## config.mk

```make
export PLATFORM = asap7
export DESIGN_NAME = eve_crossover_engine
export DESIGN_NICKNAME = d
export VERILOG_FILES = /design/src/rtl/eve_crossover_engine.sv
export SDC_FILE = /design/constraint.sdc
export NUM_CORES = 1
export LEC_CHECK = 0
export BUFFER_PORTS_ARGS = -buffer_cell BUFx2_ASAP7_75t_R
export CAP_MARGIN = 10
export CORE_MARGIN = 1.2
export CORE_UTILIZATION = 58
export CORNER = BC
export DETAILED_ROUTE_END_ITERATION = 6
export MAX_ROUTING_LAYER = M5
export PLACE_DENSITY = 0.93
export SETUP_SLACK_MARGIN = 10.0
export SYNTH_ARGS = -nofsm -noshare
export SYNTH_HDL_FRONTEND = slang
export SYNTH_SLANG_ARGS = --single-unit
```

## constraint.sdc

```tcl
# times in ps, capacitances in fF
create_clock -name Clk -period 560 [get_ports Clk]
set_input_delay 28 -clock Clk [delete_from_list [all_inputs] [get_ports Clk]]
set_output_delay 28 -clock Clk [all_outputs]
set_load 10 [all_outputs]
```

## src/rtl/eve_crossover_engine.sv

```systemverilog
// eve_crossover_engine: LFSR-driven byte-wise crossover of parent genes with a paired Rand word, one registered valid/ready stage
module eve_crossover_engine #(
  parameter logic [31:0] SEED_DEFAULT = 32'hACE1_1234
) (
  input  logic        Clk,
  input  logic        Reset_n,
  input  logic [63:0] ParentA,
  input  logic [63:0] ParentB,
  input  logic        ParentValid,
  input  logic        ParentLast,
  output logic        ParentReady,
  input  logic [31:0] Config,
  input  logic [31:0] Seed,
  input  logic        SeedLoad,
  output logic [63:0] Crossover,
  output logic [35:0] Rand,
  output logic        CrossoverValid,
  input  logic        CrossoverReady,
  output logic        CrossoverLast,
  output logic [15:0] GeneCount
);
  localparam logic [31:0] MASK = 32'h8020_0003;
  typedef enum logic {EMPTY, FULL} state_t;
  state_t      state_q, state_d;
  logic [31:0] lfsr_q, lfsr_d, lfsr_step;
  logic [35:0] rlfsr_q, rlfsr_d;
  logic [63:0] xover_q, xover_d, mix;
  logic [35:0] rand_q, rand_d;
  logic        last_q, last_d;
  logic [15:0] count_q, count_d;
  logic        acc;
  logic [7:0]  thr;
  logic        unused_cfg;
  assign thr            = Config[7:0];
  assign unused_cfg     = ^Config[31:8];
  assign CrossoverValid = state_q == FULL;
  assign ParentReady    = !SeedLoad && (!CrossoverValid || CrossoverReady);
  assign acc            = ParentValid && ParentReady;
  assign lfsr_step      = (lfsr_q >> 1) ^ (lfsr_q[0] ? MASK : 32'h0);
  assign mix[63:32]     = ParentA[63:32];
  for (genvar b = 0; b < 4; b++) begin : g_byte
    assign mix[8*b +: 8] = (lfsr_q[8*b +: 8] < thr) ? ParentB[8*b +: 8] : ParentA[8*b +: 8];
  end
  always_comb begin
    state_d = acc ? FULL : (CrossoverReady ? EMPTY : state_q);
    xover_d = acc ? mix : xover_q;
    rand_d  = acc ? rlfsr_q : rand_q;
    last_d  = acc ? ParentLast : last_q;
    lfsr_d  = SeedLoad ? ((Seed == 32'h0) ? SEED_DEFAULT : Seed) : (acc ? lfsr_step : lfsr_q);
    rlfsr_d = SeedLoad ? {4'hF, Seed} : (acc ? {rlfsr_q[34:0], rlfsr_q[35] ^ rlfsr_q[24]} : rlfsr_q);
    count_d = SeedLoad ? 16'd0 : (!acc ? count_q : (ParentLast ? 16'd0 : count_q + 16'd1));
  end
  always_ff @(posedge Clk or negedge Reset_n) begin
    if (!Reset_n) begin
      state_q <= EMPTY;
      lfsr_q  <= SEED_DEFAULT;
      rlfsr_q <= {4'hF, SEED_DEFAULT};
      xover_q <= 64'h0;
      rand_q  <= 36'h0;
      last_q  <= 1'b0;
      count_q <= 16'd0;
    end else begin
      state_q <= state_d;
      lfsr_q  <= lfsr_d;
      rlfsr_q <= rlfsr_d;
      xover_q <= xover_d;
      rand_q  <= rand_d;
      last_q  <= last_d;
      count_q <= count_d;
    end
  end
  assign Crossover     = xover_q;
  assign Rand          = rand_q;
  assign CrossoverLast = last_q;
  assign GeneCount     = count_q;
endmodule

```

# Yosys cells after proc, flatten, opt, wreduce, memory -nomap -nowiden
# Index checks and enable logic that the tools add are counted.
# W data, S select, Z words.
[totals]
out_inout_bits = 119
ff_bits = 186
word_cells = 37
[classes]
bitwise_logic = 2
muxes = 15
order_cmp = 4
reduce_logical = 8
n_addsub = 1
[op_table]
columns = ["cell", "n"]
rows = [
  ["$mux W32", 4],
  ["$mux W36", 2],
  ["$mux W16", 3],
  ["$logic_not A32 Y1", 1],
  ["$lt A8 B8 Y1", 4],
  ["$mux W8", 4],
  ["$xor A31 B32 Y32", 1],
  ["$add A16 B1 Y16 const B", 1],
  ["$reduce_bool A2 Y1", 2],
  ["$logic_and A1 B1 Y1", 2],
  ["$logic_not A1 Y1", 2],
  ["$mux W1", 2],
  ["$logic_or A1 B1 Y1", 1],
  ["$xor A1 B1 Y1", 1],
]

# Depth between registers and ports, before layout
[depth]
word_depth = 6
mapped_depth = 7
depth_no_buf = 5

# Worst setup path after synthesis
# No wires, ideal clock.
[synth_timing]
kind = "register -> register"
from = "reg count_q[5] (netlist: GeneCount[5])"
to = "reg count_q[14] (netlist: GeneCount[14])"
path_slack_ps = 350.2
path_stages_with_launch = 6
period_less_slack_ps = 209.8
path_buffers = 0
arrival_time_ps = 194.5
cell_sequence = "DFFASRHQNx1 -> OR4x1 -> OR4x1 -> OR5x1 -> OR4x1 -> OAI21x1"
[synth_via]
elab_chain_len = 4
[synth_rtl]
columns = ["element", "line", "text"]
rows = [
  ["start, declared", "30", "logic [15:0] count_q, count_d;"],
  ["start signal, assigned", "69", "count_q <= count_d;"],
  ["$add A16 B1 Y16", "51", "count_d = SeedLoad ? 16'd0 : (!acc ? count_q : (ParentLast ? 16'd0 : count_q + 16'd1));"],
  ["$mux W16 (3 in a row)", "51", ""],
]
# No other way between the ends. The select of a mux whose other input is x is not followed.
# A chain may end at the register's enable or synchronous reset.

# Final worst setup path
[layout_timing]
from = "in SeedLoad"
to = "reg rand_q[3] (netlist: Rand[3])"
[layout_via]
elab_chain_len = 3
[layout_rtl]
columns = ["element", "line", "text"]
rows = [
  ["start, declared", "14", "input logic SeedLoad,"],
  ["$logic_not A1 Y1", "37", "assign ParentReady = !SeedLoad && (!CrossoverValid || CrossoverReady);"],
  ["$logic_and A1 B1 Y1", "37", ""],
  ["$logic_and A1 B1 Y1", "38", "assign acc = ParentValid && ParentReady;"],
  ["end signal, assigned", "67", "rand_q <= rand_d;"],
  ["end, declared", "28", "logic [35:0] rand_q, rand_d;"],
]
# No other way between the ends.

==> out/qor.txt <==
TritonCTS Buffers: 17
HPWL Detailed: 2.48 mm
Final count of pins violating max slew: 0
Slowest cell on the critical path: OA211x2_ASAP7_75t_R
Design area: 188 sq um
Final Hold Fails: 0
Setup slack after layout: 234 ps
Library cell used as clock root buffer: BUFx4_ASAP7_75t_R
Final weighted congestion in routability-driven placement: 0.636
Post_cts resized: 0
Starting density of the core: 59.1%
Die Area: 323 sq um
Remaining max-slew budget at the tightest pin: 25.6%
Core region area: 239 sq um
Initial DRC count: 334
Count of vias placed by the detailed router: 12,000
Final period utilization: 58.3%
Top flip-flop cell by instance count after synthesis: DFFASRHQNx1_ASAP7_75t_R
RSZ-0062 raised after global routing: false
Routed length on M4: 551 microns
Worst stage delay on the critical path: 100 ps
H-tree level count: 4
Die width: 18.0 microns
Row count: 57
Synth Warn #: 1
Data arrival time of the critical path: 373 ps
Highest routed metal layer: M5
Hold Path Class: in -> reg
Wire length after detailed routing: 3.86 mm
Mean instance size in the synthesized netlist: 0.146 sq um
DR DRC count: 0
Final net count: 1,753
Pre-CTS WS: 188 ps
Commonest cells after routing, fill and taps aside: BUFx2_ASAP7_75t_R (432), DFFASRHQNx1_ASAP7_75t_R (186), TIEHIx1_ASAP7_75t_R (186)
Vertical die dimension: 18.0 microns
Pwr/cell area: 8490 mW/mm^2
Total design power: 1590 uW
Share of synthesized registers carrying an async set or reset: 100%
Maximum fanout count along the critical path: 71
Largest area contributor in the synthesized netlist: DFFASRHQNx1_ASAP7_75t_R
Io pins: 317
Hold bufs inserted after CTS: 166
Filler instances: 1,017
Number of library cell types mapped by synthesis: 29
CTS sink count: 186
Syn-to-layout area delta: 33.2%
Routed via count divided by cell count: 7.16
Least-Margin Pin Slew: 238 ps
Aggregate global routing overflow: 0
Pleak: 0.0903 uW
Maximum clock frequency: 3060 MHz
Peak supply drop: 3240 uV
Final worst clock skew: 5.58 ps
Maximum number of pins on one net before global-route repair: 102
Post-CTS setup repair buffer count: 0
Cell type group with the largest total delay on the critical path: buffers and inverters
WL M2: 1.06 mm
Total standard cell area after synthesis: 141 sq um
Sum of negative setup slack: 0 ps
CP Buf/Inv Count: 3
All-Layer GR Usage: 18.6%
Reported max-cap violation count: 0
Clock tree from TritonCTS: built
Clock tree buffer depth: 2
Period minus WS final: 326 ps
First-pass iteration count of the detailed router: 6
M3 Routed Length: 1.97 mm
Antenna violation net count after detailed routing: 0
Clock Latency Late Sink: 65 ps
Proportion of layout cells with a drive suffix above 1: 45.2%
Number of flip-flops and latches in the synthesized netlist: 186
Clock slew seen by the registers of the worst setup and hold paths: 17 ps
Most common library cell in the layout ignoring fill and taps: BUFx2_ASAP7_75t_R
Antenna Cells: 0
Critical Path Start Type: input port
Area contributors post-synth: DFFASRHQNx1_ASAP7_75t_R (50%), INVx1_ASAP7_75t_R (5.4%), AO21x1_ASAP7_75t_R (5.3%)
Average detailed-routed wire length per instance: 2.30 microns
Number of global-route vias before repair: 11,400
Post-synthesis instance total: 966
Data required time at the worst endpoint: 607 ps
Run status: complete, no violations
Cell area reported after detailed placement: 168 sq um
Setup-failing EPs final: 0
Post-synthesis sequential area ratio: 50.1%
Worst Setup End Kind: flip-flop
Quantity of I/O buffers inserted on ports: 260
Sequence of cells on the critical path: BUFx2, INVx3, OA211x2, BUFx3, NAND2x1, OA21x2
Startpoint-to-endpoint class of the critical path: in -> reg
Area share of the largest cell type after synthesis: 50.1%
First-pass GRT wire length: 5.92 mm
final cells by class:
class / count / area, sq um / area share, %
flip-flops and latches: 186 / 70.5 / 37.6
inverters: 176 / 7.73 / 4.12
tie cells: 186 / 8.14 / 4.34
repair buffers: 439 / 32.2 / 17.2
well taps: 114 / 3.32 / 1.77
clock buffers: 18 / 3.60 / 1.92
clock inverters: 14 / 3.47 / 1.85
multi-input cells: 549 / 58.6 / 31.2
worst paths after layout:
kind,from,endpoint,slack (ps),cells past startpoint
max,SeedLoad,Rand[3],234,6
min,ParentB[7],Crossover[7],0.4,4
max reg2reg,CrossoverValid,Crossover[0],267,4
min reg2reg,CrossoverLast,CrossoverLast,41,1
max in group asynchronous,Reset_n,lfsr_q[21],424,5
min in group asynchronous,Reset_n,rlfsr_q[16],3,4
cells in the mapped netlist (all sizes together) (17+ instances only):
cell / n
AND3: 40
OA22: 36
AO21: 86
OAI21: 17
AND2: 64
BUF: 54
OA21: 71
AO221: 38
XNOR2: 25
INV: 176
DFFASRHQN: 186
OA211: 17
NAND2: 59
OR4: 23
flip-flops by register name (all words and copies together), names as in the netlist:
signal / flops
CrossoverLast: 1
Crossover: 64
GeneCount: 16
Rand: 36
lfsr_q: 32
CrossoverValid: 1
rlfsr_q: 36
logic make-up (layout without fill, tap and decap cells):
group	Yosys count	in the layout	share of synthesized area [%]
AOI/OAI and AO/OA	291	291	23.4
buffers and inverters	230	647	8.33
and+or+nand+nor	222	222	14.2
DFF	186	186	50.1
xor gates and xnor gates	28	28	3.19
adders and majority gates	8	8	0.745
other	1	186	0.0310
power breakdown:
part	switching, uW	internal (uW)	leakage, uW
Clock	226	205	0.00485
Sequential	44.7	508	0.0218
Combinational	380	229	0.0636
Total	651	942	0.0903
routing by layer:
layer | global-route usage (%) | vias to the layer above
M1 | - | 4241
M2 | 29.0 | 6281
M3 | 30.5 | 1278
M4 | 3.94 | 235
M5 | 6.63 | 0
M6 | - | 0
M7 | - | -
per-stage QoR:
step | hold WS [ps] | instances | util (%)
after global routing | 0.185 | 1682 | 78.7
after CTS | 0.0188 | 1675 | 78.4
after detailed placement | 40.3 | 1477 | 70.4
after floorplan | 2.21 | 1151 | -
final | 0.435 | 1682 | 78.7
after global placement | 39.8 | 1477 | 70.4
tightest hold or removal path, delay by kind of cell:
kind                   cells  cell delay, ps
AOI/OAI and AO/OA          2              30
and+or+nand+nor            1              10
buffers and inverters      1              11
(Power assumes the default switching activity.)
